[src/rtl/mem_port_arbiter.sv]
// Arbiter sharing one fixed-latency single-port memory between instruction fetch and data access.
// Define MEM_ARB_PERF_EN to add the stall-cycle performance counters.
module mem_port_arbiter #(
  parameter int unsigned AW         = 17,
  parameter int unsigned DW         = 32,
  parameter int unsigned LAT        = 2,
  parameter int unsigned STARVE_MAX = 4
) (
  input  logic          clk,
  input  logic          rst,
  input  logic          if_req,
  input  logic [AW-1:0] if_addr,
  input  logic          if_kill,
  output logic [DW-1:0] if_rdata,
  output logic          if_valid,
  output logic          if_stall,
  input  logic          dm_req,
  input  logic          dm_we,
  input  logic [2:0]    dm_width,
  input  logic [AW-1:0] dm_addr,
  input  logic [DW-1:0] dm_wdata,
  output logic [DW-1:0] dm_rdata,
  output logic          dm_valid,
  output logic          dm_stall,
  output logic          mem_req,
  output logic          mem_we,
  output logic [2:0]    mem_width,
  output logic [AW-1:0] mem_addr,
  output logic [DW-1:0] mem_wdata,
  input  logic [DW-1:0] mem_rdata
`ifdef MEM_ARB_PERF_EN
  ,
  output logic [31:0]   perf_if_stall_cnt,
  output logic [31:0]   perf_dm_stall_cnt
`endif
);

  localparam int unsigned CW = (LAT > 1) ? $clog2(LAT) : 1;
  localparam int unsigned SW = $clog2(STARVE_MAX + 1);
  // Fetches are always full words and carry no store data.
  localparam logic [2:0] FETCH_WIDTH = 3'b010;

  typedef enum logic [1:0] {IDLE, WAIT, RESP} state_t;

  state_t        state;
  logic          owner_dm;
  logic          owner_we;
  logic          kill_pend;
  logic [CW-1:0] cnt;
  logic [SW-1:0] starve_cnt;
  logic [AW-1:0] addr_q;
  logic [2:0]    width_q;
  logic [DW-1:0] wdata_q;

  logic if_live;
  logic grant;
  logic win_if;

  // Grant decision: DM first unless IF has been passed over STARVE_MAX times.
  always_comb begin
    if_live = if_req & ~if_kill;
    grant   = rst & (state == IDLE) & (dm_req | if_live);
    win_if  = if_live & (~dm_req | (starve_cnt == SW'(STARVE_MAX)));
  end

  // The strobe and the granted requester's fields go out in the grant cycle, then hold.
  assign mem_req   = grant;
  assign mem_we    = grant & ~win_if & dm_we;
  assign mem_addr  = grant ? (win_if ? if_addr : dm_addr) : addr_q;
  assign mem_width = grant ? (win_if ? FETCH_WIDTH : dm_width) : width_q;
  assign mem_wdata = grant ? (win_if ? '0 : dm_wdata) : wdata_q;

  assign if_stall = if_req & ~if_valid & ~if_kill;
  assign dm_stall = dm_req & ~dm_valid;

  always_ff @(posedge clk) begin
    if (!rst) begin
      state      <= IDLE;
      owner_dm   <= 1'b0;
      owner_we   <= 1'b0;
      kill_pend  <= 1'b0;
      cnt        <= '0;
      starve_cnt <= '0;
      addr_q     <= '0;
      width_q    <= '0;
      wdata_q    <= '0;
      if_rdata   <= '0;
      dm_rdata   <= '0;
      if_valid   <= 1'b0;
      dm_valid   <= 1'b0;
    end else begin
      if_valid <= 1'b0;
      dm_valid <= 1'b0;
      case (state)
        IDLE: begin
          kill_pend <= 1'b0;
          if (grant) begin
            state    <= WAIT;
            cnt      <= CW'(LAT - 1);
            owner_dm <= ~win_if;
            owner_we <= ~win_if & dm_we;
            addr_q   <= mem_addr;
            width_q  <= mem_width;
            wdata_q  <= mem_wdata;
            if (win_if) begin
              starve_cnt <= '0;
            end else if (if_live && (starve_cnt != SW'(STARVE_MAX))) begin
              starve_cnt <= starve_cnt + SW'(1);
            end
          end
        end
        WAIT: begin
          if (!owner_dm && if_kill) kill_pend <= 1'b1;
          if (cnt == '0) begin
            state <= RESP;
            if (owner_dm) begin
              dm_valid <= 1'b1;
              dm_rdata <= owner_we ? '0 : mem_rdata;
            end else if (!(kill_pend || if_kill)) begin
              if_valid <= 1'b1;
              if_rdata <= mem_rdata;
            end
          end else begin
            cnt <= cnt - CW'(1);
          end
        end
        RESP: begin
          // A kill this late finds the pulse already out; the flag is dropped in IDLE.
          if (!owner_dm && if_kill) kill_pend <= 1'b1;
          state <= IDLE;
        end
        default: state <= IDLE;
      endcase
    end
  end

`ifdef MEM_ARB_PERF_EN
  // Stall-cycle counters, free-running modulo 2^32.
  always_ff @(posedge clk) begin
    if (!rst) begin
      perf_if_stall_cnt <= '0;
      perf_dm_stall_cnt <= '0;
    end else begin
      perf_if_stall_cnt <= perf_if_stall_cnt + 32'(if_stall);
      perf_dm_stall_cnt <= perf_dm_stall_cnt + 32'(dm_stall);
    end
  end
`endif

endmodule
[config.mk]
export PLATFORM = ihp-sg13g2
export DESIGN_NAME = mem_port_arbiter
export DESIGN_NICKNAME = d
export VERILOG_FILES = /design/src/rtl/mem_port_arbiter.sv
export SDC_FILE = /design/constraint.sdc
export NUM_CORES = 1
export LEC_CHECK = 0
export BUFFER_PORTS_ARGS = -buffer_cell sg13g2_buf_2
export CORE_MARGIN = 20
export CORE_UTILIZATION = 52
export DETAILED_ROUTE_END_ITERATION = 8
export GPL_ROUTABILITY_DRIVEN = 0
export PLACE_DENSITY = 0.9
export SETUP_SLACK_MARGIN = 0.5
export SYNTH_ARGS = -nofsm -noshare
export SYNTH_HDL_FRONTEND = slang
export SYNTH_SLANG_ARGS = --single-unit
[constraint.sdc]
create_clock -name clk -period 1.7 [get_ports clk]
set_clock_uncertainty 0.2 [all_clocks]
set_input_delay 0.425 -clock clk [delete_from_list [all_inputs] [get_ports clk]]
set_output_delay 0.425 -clock clk [all_outputs]
set_load 0.01 [all_outputs]
==> flow_summary.yaml, run 1 <==
run_status:
  status: "finished, violations left"
  violations: "max-fanout violations, negative setup slack"
routing:
  post_drt_wl_per_cell_um: 38.7
  routed_wirelength_um: 49900
  drt_iter0_drc: 1192
  drtPass1Iterations: 5
  drcViolationCount: 0
  vias: 8389
  postRouteAntennaNets: 0
  viasPerCell: 6.51
sta:
  rsz0062_at_grt: "yes"
  slew_headroom: 0.891
  setup_viol: 64
  worst_pin_slew_ns: 0.274
  fin_ws_ns: -0.712
  period_share: 1.42
  fin_crit_ns: 2.41
  hold_viol: 0
  fmaxAchievable_mhz: 415
  slew_viol_final: 0
  drv_fanout: 1
  holdWs_ns: 0.0465
final_layout:
  syn_to_final_growth_pct: 74.9
  layout.nets: 1396
  drive_gt1_frac: 0.399
  final_common_cell: "buf_2"
  layout_common_cells: "buf_2 (215), buf_1 (194), tiehi (127)"
  n_antenna_cell: 0
global_routing:
  grt_max_degree: 17
  grt_pass1_wl_um: 51700
  grt_pass1_vias: 6797
  grtUsageTotal: 0.134
  antenna_found_initial: 0
  globalRouteOverflowTotal: 0
clocking:
  clock_path_buffers: 3
  clock_latency_ns: 0.38
  cts_root_buf: "buf_8"
  path_clk_slew_ns: 0.03
  cts_sinks: 127
  cts_tree: "done"
  cts_buffers: 49
  h-tree-depth: 5
setup_path:
  cpMaxStageDelayCell: "dfrbpq_2"
  critPathCaptureType: "flop"
  worstPathRequired_ns: 1.75
  critPathLaunchType: "flop"
  crit_path_frequent_cell: "buf_1"
  cp_top_family: "buffers and inverters"
  reg2reg_from: "starve_cnt[1]"
  critPathArrivalTime_ns: 2.46
  critical_path_class: "flop to flop"
  worst_r2r_path_depth: 20
  cp_num_buf_inv: 15
  crit_start: "starve_cnt[1]"
  crit_path_max_fanout: 5
  critical_path_depth: 20
  crit_path_max_incr_delay_ns: 0.20
  cp_cell_sequence: "nand2b_1 > o21ai_1 > buf_2 > nand2_2 > buf_8 > a221oi_1 > buf_2 > buf_2 > buf_1 > buf_1 > buf_1 > buf_1 > buf_2 > buf_2 > buf_1 > buf_1 > buf_1 > buf_1 > buf_1 > nor3_1"
placed_design:
  port_buffers: 228
  pre_cts_slack_ns: -0.465
  place.detailed.hpwl_um: 22800
power:
  power.total_mw: 9.77
  p_int_mw: 7.72
  powerDensity_mw_per_mm2: 497
  clkPwrFrac: 0.416
  pwr-share-seq: 0.441
  switching_share: 0.210
  p_comb_frac: 0.143
  leakage_nw: 356
  ir_drop_mv: 17.5
  p_sw_mw: 2.05
die:
  die_w_um: 187
  initial_core_util: 0.535
  nWellTaps: 0
  num_rows: 38
  io_pins: 229
  dieHeight_um: 187
  core_mm2: 0.0210
  dieArea_mm2: 0.0350
hold_path:
  worstHoldStart: "mem_rdata[28]"
  whs_path_depth: 3
  hold_path_class: "input pin to flop"
synthesis:
  synth_top_area_share: 0.554
  yosysWarnings: 1
  synthesis.area_mm2: 0.0112
  ys_seq_area_frac: 0.554
  yosys.area.top_type: "dfrbpq_1"
  yosys-top-cells-area: "dfrbpq_1 (55%), a21oi_1 (7.3%), mux2_1 (5.5%)"
  syn-instance-count: 655
  synthDistinctLibCells: 27
  syn_area_per_cell_um2: 17.2
  ys_ff_latch: 127
flow_run:
  cap_violations: 0
cells by family after synthesis:
family	count (synthesis)	share of synthesized area
simple gates	259	0.197
compound gates	129	0.115
flops	127	0.554
buf+inv	105	0.0781
mux	34	0.0549
other cells	1	0.000646
cell type report:
class                      count  area [um^2]
inverter                      55          316
clock inverter                 1         5.44
sequential                   127         6300
clock buffer                  49         1500
fill                         378         1370
timing repair buffer         507         6020
tie                          127          922
multi-input combinational    422         4600
power by group through the flow:
stage / clock network (mW) / registers [mW] / logic (mW)
2_1_floorplan: 0 / 4.30 / 0.491
3_3_place_gp: 0 / 4.30 / 0.880
3_5_place_dp: 0 / 4.31 / 0.905
4_1_cts: 3.90 / 4.28 / 1.06
5_1_grt: 4.19 / 4.31 / 1.46
6_report: 4.07 / 4.30 / 1.40
final timing paths:
| check | end | slack [ns] |
|---|---|---|
| max | addr_q[4] | -0.71 |
| min | if_rdata[28] | 0.05 |
| max reg2reg | addr_q[4] | -0.71 |
| min reg2reg | if_rdata[4] | 0.10 |
sequential cells by signal, indices dropped and copies added (netlist names):
signal and flops:
dm_rdata 32, if_rdata 32, wdata_q 32, addr_q 17, starve_cnt 3, width_q 3
state 2, cnt 1, dm_valid 1, if_valid 1, kill_pend 1, owner_dm 1
owner_we 1
what timing repair did:
action | CTS | global route
gates resized for setup | 114 | 152
endpoints found under the setup margin | 244 | 246
pin swaps | 26 | 49
hold buffers | 0 | 0
setup buffers | 76 | 52
per-stage QoR:
stage	instances	utilization	TNS, ns	cell area [um^2]
6_report	1288	0.935	-30.57	19700
5_1_grt	1288	0.935	-35.57	19700
4_1_cts	1236	0.858	-18.71	18000
3_5_place_dp	1110	0.722	-22.84	15200
3_3_place_gp	1109	0.722	-9.39	15200
2_1_floorplan	781	-	0	12500
worst register-to-register path, delay by kind of cell (launching register included):
kind | cells | stage delay (ns)
AO/OA/AOI/OAI | 2 | 0.29
buffers and inverters | 15 | 1.33
flip-flops | 1 | 0.20
AND/OR/NAND/NOR | 3 | 0.25
Yosys cell counts, drive strengths merged:
master  count
a21oi      91
a221oi     18
a22oi      16
and2       55
buf        50
dfrbpq    127
inv        55
mux2       34
nand2      59
nand2b     52
nand3       3
nor2       44
nor2b      22
nor3       19
nor4        3
o21ai       4
or2         1
or3         1
tiehi       1
routing by layer:
metal	GRT usage	wire [um]
Metal2	0.384	23500
Metal3	0.170	17300
Metal4	0.00962	9120
Metal5	0	28
Power figures use the tool's default switching activity.
==> run 2, diff against run 1 <==
--- a/config.mk
+++ b/config.mk
@@ -5,12 +5,13 @@
 export SDC_FILE = /design/constraint.sdc
 export NUM_CORES = 1
 export LEC_CHECK = 0
+export ABC_AREA = 1
 export BUFFER_PORTS_ARGS = -buffer_cell sg13g2_buf_2
 export CORE_MARGIN = 20
-export CORE_UTILIZATION = 52
+export CORE_UTILIZATION = 51
 export DETAILED_ROUTE_END_ITERATION = 8
 export GPL_ROUTABILITY_DRIVEN = 0
-export PLACE_DENSITY = 0.9
+export PLACE_DENSITY = 0.88
 export SETUP_SLACK_MARGIN = 0.5
 export SYNTH_ARGS = -nofsm -noshare
 export SYNTH_HDL_FRONTEND = slang
==> run 2 against run 1 <==
Effect of this change: the run now fails in global routing (5_1_grt); synthesized area fell by 0.95%; synthesized cell count rose by 7.3%.
==> flow_summary.yaml, run 2 <==
clocking:
  cts_buffers: 49
  cts_sinks: 127
  cts_root_buf: "buf_8"
  clock_path_buffers: 3
  postCtsHoldBufs: 0
  h-tree-depth: 5
sta:
  worst_path_end_type: "sequential cell input"
  grt-worst-endpoint: "starve_cnt[1]$_SDFFE_PN0P_/D"
die:
  io_pins: 229
  die_w_um: 188
  num_rows: 38
  initial_core_util: 0.526
  dieHeight_um: 188
synthesis:
  synth_top_area_share: 0.559
  yosysWarnings: 1
  synthesis.area_mm2: 0.0111
  ys_ff_latch: 127
  synthTopCellsByCount: "nand2_1 (148), dfrbpq_1 (127), a21oi_1 (106)"
  syn-instance-count: 703
  yosys.cell_count.top_type: "nand2_1"
  ys_seq_area_frac: 0.559
  synthDistinctLibCells: 22
  yosys.area.top_type: "dfrbpq_1"
  yosys-top-cells-area: "dfrbpq_1 (56%), nand2_1 (9.6%), a21oi_1 (8.6%)"
  syn_area_per_cell_um2: 15.8
  synth_ff_type: "dfrbpq_1"
run_status:
  firstError: "[ERROR DPL-0038] Utilization greater than 100%, impossible to legalize"
  status: "aborted with a tool error"
  haltStage: "global routing (5_1_grt)"
global_routing:
  grt_max_degree: 17
placed_design:
  port_buffers: 228
  dpl_cell_area_mm2: 0.0152
  place.detailed.hpwl_um: 22100
run 2: changes by cell type after synthesis, moves of 19 or more:
cell,delta
nand2_2,+32
nand3_1,+65
mux2_1,-34
nand2_1,+92
inv_1,+19
nand2b_1,-50
nor2b_1,-22
and2_1,-54
o21ai_1,+32
run 2: cells by family after synthesis:
kind of cell | synth area share
AND/OR/NAND/NOR | 0.227
AO/OA/AOI/OAI | 0.118
flip-flops | 0.559
buffers and inverters | 0.0935
XOR/XNOR | 0.00130
other | 0.000652
run 2: timing repair:
item | in CTS
gates resized for setup | 220
pin swaps | 28
setup endpoints to repair | 238
setup buffers | 145
run 2: per-stage QoR:
| step | hold WS, ns | setup WS [ns] | cells | util |
|---|---|---|---|---|
| floorplan | 0.0751 | 0.0456 | 829 | - |
| CTS | 0.0205 | -0.196 | 1389 | 0.915 |
| global placement | 0.0746 | -0.242 | 1194 | 0.720 |
| detailed placement | 0.0769 | -0.249 | 1194 | 0.720 |
==> run 3, diff against run 2 <==
--- a/config.mk
+++ b/config.mk
@@ -8,11 +8,10 @@
 export ABC_AREA = 1
 export BUFFER_PORTS_ARGS = -buffer_cell sg13g2_buf_2
 export CORE_MARGIN = 20
-export CORE_UTILIZATION = 51
+export CORE_UTILIZATION = 40
 export DETAILED_ROUTE_END_ITERATION = 8
 export GPL_ROUTABILITY_DRIVEN = 0
-export PLACE_DENSITY = 0.88
-export SETUP_SLACK_MARGIN = 0.5
+export PLACE_DENSITY_LB_ADDON = 0.15
 export SYNTH_ARGS = -nofsm -noshare
 export SYNTH_HDL_FRONTEND = slang
 export SYNTH_SLANG_ARGS = --single-unit
==> run 3 against run 2 <==
Effect of this change: the flow now finishes, with violations (max-fanout violations, negative setup slack); synthesized cell count did not move; synthesized area did not move.
==> flow_summary.yaml, run 3 <==
clocking:
  cts_sinks: 127
  path_clk_slew_ns: 0.02
  clock_latency_ns: 0.37
  clock_path_buffers: 3
  h-tree-depth: 5
  cts_tree: "done"
  cts_root_buf: "buf_8"
  cts_buffers: 49
sta:
  slew_headroom: 0.921
  fmaxAchievable_mhz: 523
  holdWs_ns: 0.0394
  fin_ws_ns: -0.212
  drv_fanout: 1
  final.setup.tns_ns: -8.46
  rsz0062_at_grt: "yes"
  setup_viol: 54
  hold_viol: 0
  worst_pin_slew_ns: 0.197
  slew_viol_final: 0
  period_share: 1.12
  fin_crit_ns: 1.91
global_routing:
  grt_pass1_vias: 6668
  antenna_found_initial: 0
  grtUsageTotal: 0.0907
  grt_pass1_wl_um: 44000
  grt_max_degree: 17
  globalRouteOverflowTotal: 0
flow_run:
  cap_violations: 0
power:
  ir_drop_mv: 10.8
  pwr-share-seq: 0.470
  clkPwrFrac: 0.424
  p_int_mw: 7.52
  leakage_nw: 704
  p_sw_mw: 1.62
  powerDensity_mw_per_mm2: 510
  switching_share: 0.177
  power.total_mw: 9.13
  p_comb_frac: 0.106
die:
  initial_core_util: 0.411
  nWellTaps: 0
  die_w_um: 207
  core_mm2: 0.0271
  dieHeight_um: 207
  io_pins: 229
  num_rows: 43
  dieArea_mm2: 0.0428
routing:
  drt_iter0_drc: 223
  drcViolationCount: 0
  vias: 6244
  postRouteAntennaNets: 0
  viasPerCell: 4.70
  routed_wirelength_um: 28600
  post_drt_wl_per_cell_um: 21.5
  drtPass1Iterations: 4
synthesis:
  ys_ff_latch: 127
  synthTopCellsByCount: "nand2_1 (148), dfrbpq_1 (127), a21oi_1 (106)"
  yosys.cell_count.top_type: "nand2_1"
  yosys.area.top_type: "dfrbpq_1"
  synthDistinctLibCells: 22
  synth_ff_type: "dfrbpq_1"
  yosys-top-cells-area: "dfrbpq_1 (56%), nand2_1 (9.6%), a21oi_1 (8.6%)"
  synth_top_area_share: 0.559
  yosysWarnings: 1
  synthesis.area_mm2: 0.0111
  syn-instance-count: 703
  syn_area_per_cell_um2: 15.8
  ys_seq_area_frac: 0.559
setup_path:
  cpMaxStageDelayCell: "buf_8"
  critPathLaunchType: "input pin"
  critical_path_class: "input pin to output port"
  worstPathRequired_ns: 1.07
  crit_path_max_fanout: 4
  cp_cell_sequence: "buf_2 > inv_2 > nand2_2 > a21oi_2 > nand2_2 > nor2_2 > buf_8 > buf_4 > buf_8 > nand2_2 > nand2_1 > buf_2"
  critPathCaptureType: "output port"
  crit_path_max_incr_delay_ns: 0.11
  crit_path_frequent_cell: "nand2_2"
  critPathArrivalTime_ns: 1.29
final_layout:
  final_area_mm2: 0.0179
  nFillCells: 1413
  stdcell_count: 1329
  fin_util: 0.662
  reg_top3: "dm_rdata (32), if_rdata (32), wdata_q (32)"
  final_common_cell: "buf_2"
  drive_gt1_frac: 0.324
  layout.nets: 1437
  n_antenna_cell: 0
  syn_to_final_growth_pct: 60.9
  layout_common_cells: "buf_2 (240), buf_1 (214), tiehi (127)"
placed_design:
  place_inst: 1177
  dpl_cell_area_mm2: 0.0149
  place.detailed.hpwl_um: 21400
  pre_cts_slack_ns: -0.201
  port_buffers: 228
run_status:
  status: "finished, violations left"
  violations: "max-fanout violations, negative setup slack"
hold_path:
  hold_path_class: "input pin to flop"
## run 3: worst max-delay path, delay by kind of cell
kind,cells,cell delay (ns)
AO/OA/AOI/OAI,1,0.08
buffers and inverters,6,0.45
AND/OR/NAND/NOR,5,0.32
## run 3: cell families after synthesis
group	count (synthesis)	synth area share
and+or+nand+nor	306	0.227
buffers and inverters	124	0.0935
other	1	0.000652
AOI/OAI and AO/OA	144	0.118
xor gates and xnor gates	1	0.00130
DFF	127	0.559
## run 3: cell type report
cell class | count | area [um^2] | share of cell area
repair buffers | 496 | 4720 | 0.264
inverters | 78 | 459 | 0.0256
flip-flops and latches | 127 | 6230 | 0.348
tie cells | 127 | 922 | 0.0515
multi-input cells | 451 | 4070 | 0.227
clock buffers | 49 | 1500 | 0.0840
clock inverters | 1 | 5.44 | 0.000304
## run 3: path summary, 6_finish.rpt
check / endpoint / startpoint / cells past startpoint / slack (ns)
worst max-delay path: mem_wdata[6] / if_kill / 12 / -0.21
worst min-delay path: dm_rdata[5] / mem_rdata[5] / 3 / 0.04
worst max register to register: wdata_q[15] / state[0] / 18 / -0.08
worst min register to register: if_rdata[26] / if_rdata[26] / 2 / 0.08
## run 3: routing by layer
metal	part of all wire	up-vias	global-route usage	wire, um
Metal1	-	3496	-	-
Metal2	0.55	2668	0.231	15700
Metal3	0.44	80	0.142	12500
Metal4	0.014	0	0.000735	405
Metal5	0	-	0	0
## run 3: what timing repair did
action | in CTS | in global routing
pin swaps | 10 | 9
hold buffers | 9 | 0
setup endpoints to repair | 54 | 60
gates resized for setup | 60 | 52
setup buffers | 100 | 24
endpoints found under the hold margin | 9 | 0
## run 3: power groups by stage
stage | Sequential, mW | Clock (mW) | Combinational [mW]
floorplan | 4.33 | 0 | 0.380
global placement | 4.32 | 0 | 0.773
detailed placement | 4.32 | 0 | 0.779
CTS | 4.29 | 3.93 | 0.919
global route | 4.30 | 4.08 | 1.07
finish | 4.29 | 3.87 | 0.972
==> run 4, diff against run 3 <==
--- a/config.mk
+++ b/config.mk
@@ -8,10 +8,11 @@
 export ABC_AREA = 1
 export BUFFER_PORTS_ARGS = -buffer_cell sg13g2_buf_2
 export CORE_MARGIN = 20
-export CORE_UTILIZATION = 40
+export CORE_UTILIZATION = 50
 export DETAILED_ROUTE_END_ITERATION = 8
 export GPL_ROUTABILITY_DRIVEN = 0
 export PLACE_DENSITY_LB_ADDON = 0.15
+export SLEW_MARGIN = 20
 export SYNTH_ARGS = -nofsm -noshare
 export SYNTH_HDL_FRONTEND = slang
 export SYNTH_SLANG_ARGS = --single-unit
==> run 4 against run 3 <==
Effect of this change: the flow still finishes with violations (max-fanout violations, negative setup slack); global-route usage is 2.0 points higher; die area down 16%; sequential power about the same; first-iteration DRC count rose by 69%; critical endpoint is now mem_wdata[4].
==> flow_summary.yaml, run 4 (synthesis results as in run 3) <==
sta:
  slew_headroom: 0.912
  setup_viol: 54
  fmaxAchievable_mhz: 519
  worst_pin_slew_ns: 0.222
  fin_ws_ns: -0.225
  period_share: 1.13
  slew_viol_final: 0
  rsz0062_at_grt: "yes"
  drv_fanout: 1
  hold_viol: 0
  fin_crit_ns: 1.93
final_layout:
  final_common_cell: "buf_2"
  nFillCells: 817
  fin_util: 0.823
  drive_gt1_frac: 0.313
  n_antenna_cell: 0
  layout.nets: 1425
  stdcell_count: 1317
  syn_to_final_growth_pct: 58.1
  layout_common_cells: "buf_2 (242), buf_1 (212), tiehi (127)"
  reg_top3: "dm_rdata (32), if_rdata (32), wdata_q (32)"
power:
  power.total_mw: 9.12
  leakage_nw: 394
  ir_drop_mv: 8.78
  powerDensity_mw_per_mm2: 519
routing:
  postRouteAntennaNets: 0
  post_drt_wl_per_cell_um: 22.8
  drcViolationCount: 0
  vias: 6512
  drt_iter0_drc: 377
  viasPerCell: 4.94
  routed_wirelength_um: 30000
  drtPass1Iterations: 5
clocking:
  h-tree-depth: 5
  clock_path_buffers: 3
  cts_sinks: 127
  cts_root_buf: "buf_8"
  clock_latency_ns: 0.36
  path_clk_slew_ns: 0.03
  cts_tree: "done"
  cts_buffers: 49
setup_path:
  worst_r2r_path_depth: 16
  cp_cell_sequence: "nor2_2 > nand2_2 > a21oi_2 > nor2_2 > buf_8 > buf_2 > buf_8 > nand2_2 > nand2_1 > buf_2"
  crit_path_max_fanout: 8
  critical_path_class: "flop to output port"
  cp_num_buf_inv: 4
  critPathArrivalTime_ns: 1.30
  reg2reg_from: "starve_cnt[0]"
  crit_path_max_incr_delay_ns: 0.19
  worstPathRequired_ns: 1.07
  rr_endpoint: "wdata_q[25]"
  critPathLaunchType: "flop"
  cp_top_family: "buffers and inverters"
  cpMaxStageDelayCell: "dfrbpq_2"
  critPathCaptureType: "output port"
  reg2reg_slack_ns: 0.08
die:
  dieArea_mm2: 0.0358
  die_w_um: 189
  io_pins: 229
  core_mm2: 0.0214
  num_rows: 38
  nWellTaps: 0
  dieHeight_um: 189
  initial_core_util: 0.521
global_routing:
  grt_max_degree: 17
  antenna_found_initial: 0
  globalRouteOverflowTotal: 0
  grt_pass1_vias: 6646
  grt_pass1_wl_um: 45200
  grtUsageTotal: 0.110
hold_path:
  worstHoldStart: "mem_rdata[14]"
  hold_path_class: "input pin to flop"
  whs_path_depth: 3
  min_to: "dm_rdata[14]"
placed_design:
  port_buffers: 228
  place_inst: 1194
  place.detailed.hpwl_um: 20800
  pre_cts_slack_ns: -0.209
flow_run:
  cap_violations: 0
run_status:
  violations: "max-fanout violations, negative setup slack"
  status: "finished, violations left"
==> run 4: changes by cell type in the layout (fill, tap and decap cells not counted), sizes merged <==
cell / previous run / this run
buf: 536 / 533
dlygate4sd3: 9 / 0
==> run 4: power by group <==
group	switching [mW]	total [mW]	internal, mW
clock	1.11	3.89	2.78
combinational	0.496	0.943	0.446
sequential	0.0407	4.29	4.25
total	1.64	9.12	7.48
==> run 4: final cells by class <==
| type | count | area [um^2] | share of cell area |
|---|---|---|---|
| clock inverters | 1 | 5.44 | 0.000309 |
| flip-flops and latches | 127 | 6230 | 0.354 |
| tie cells | 127 | 922 | 0.0524 |
| multi-input cells | 451 | 4010 | 0.228 |
| inverters | 78 | 457 | 0.0260 |
| repair buffers | 484 | 4470 | 0.254 |
| clock buffers | 49 | 1500 | 0.0855 |
==> run 4: worst max path at each step <==
stage | from | to | depth (start not counted)
after floorplan | if_kill | mem_wdata[0] | 9
after global placement | if_kill | mem_wdata[27] | 10
after detailed placement | if_kill | mem_wdata[27] | 10
after CTS | starve_cnt[1] | mem_addr[11] | 9
after global routing | starve_cnt[0] | mem_wdata[28] | 10
final | starve_cnt[0] | mem_wdata[4] | 10
==> run 4: repair_timing <==
item | 4_1_cts | 5_1_grt
cloned | 0 | 0
hold buffers | 0 | 0
setup endpoints to repair | 54 | 59
gates resized for setup | 65 | 38
setup buffers | 88 | 24
endpoints found under the hold margin | 0 | 0
pin swaps | 10 | 9
==> run 4: worst reg2reg max path, delay by kind of cell (launching register included) <==
family	cells	stage delay [ns]
simple gates	4	0.25
compound gates	2	0.14
buf+inv	10	0.71
flops	1	0.19
==> run 4: routing by layer <==
metal	up-vias	track usage	routed length, um
Metal1	3476	-	-
Metal2	2868	0.289	16600
Metal3	168	0.164	12300
Metal4	0	0.00372	1140
Metal5	-	0	0
==> run 4: through the flow <==
stage                     instance area (um^2)  TNS [ns]  hold slack [ns]
after global placement                   15000     -7.00           0.0739
after floorplan                          12000         0           0.0652
after CTS                                17600     -8.72           0.0175
after global routing                     17600    -13.53           0.0187
final                                    17600     -8.56           0.0416
after detailed placement                 15000     -8.25           0.0777
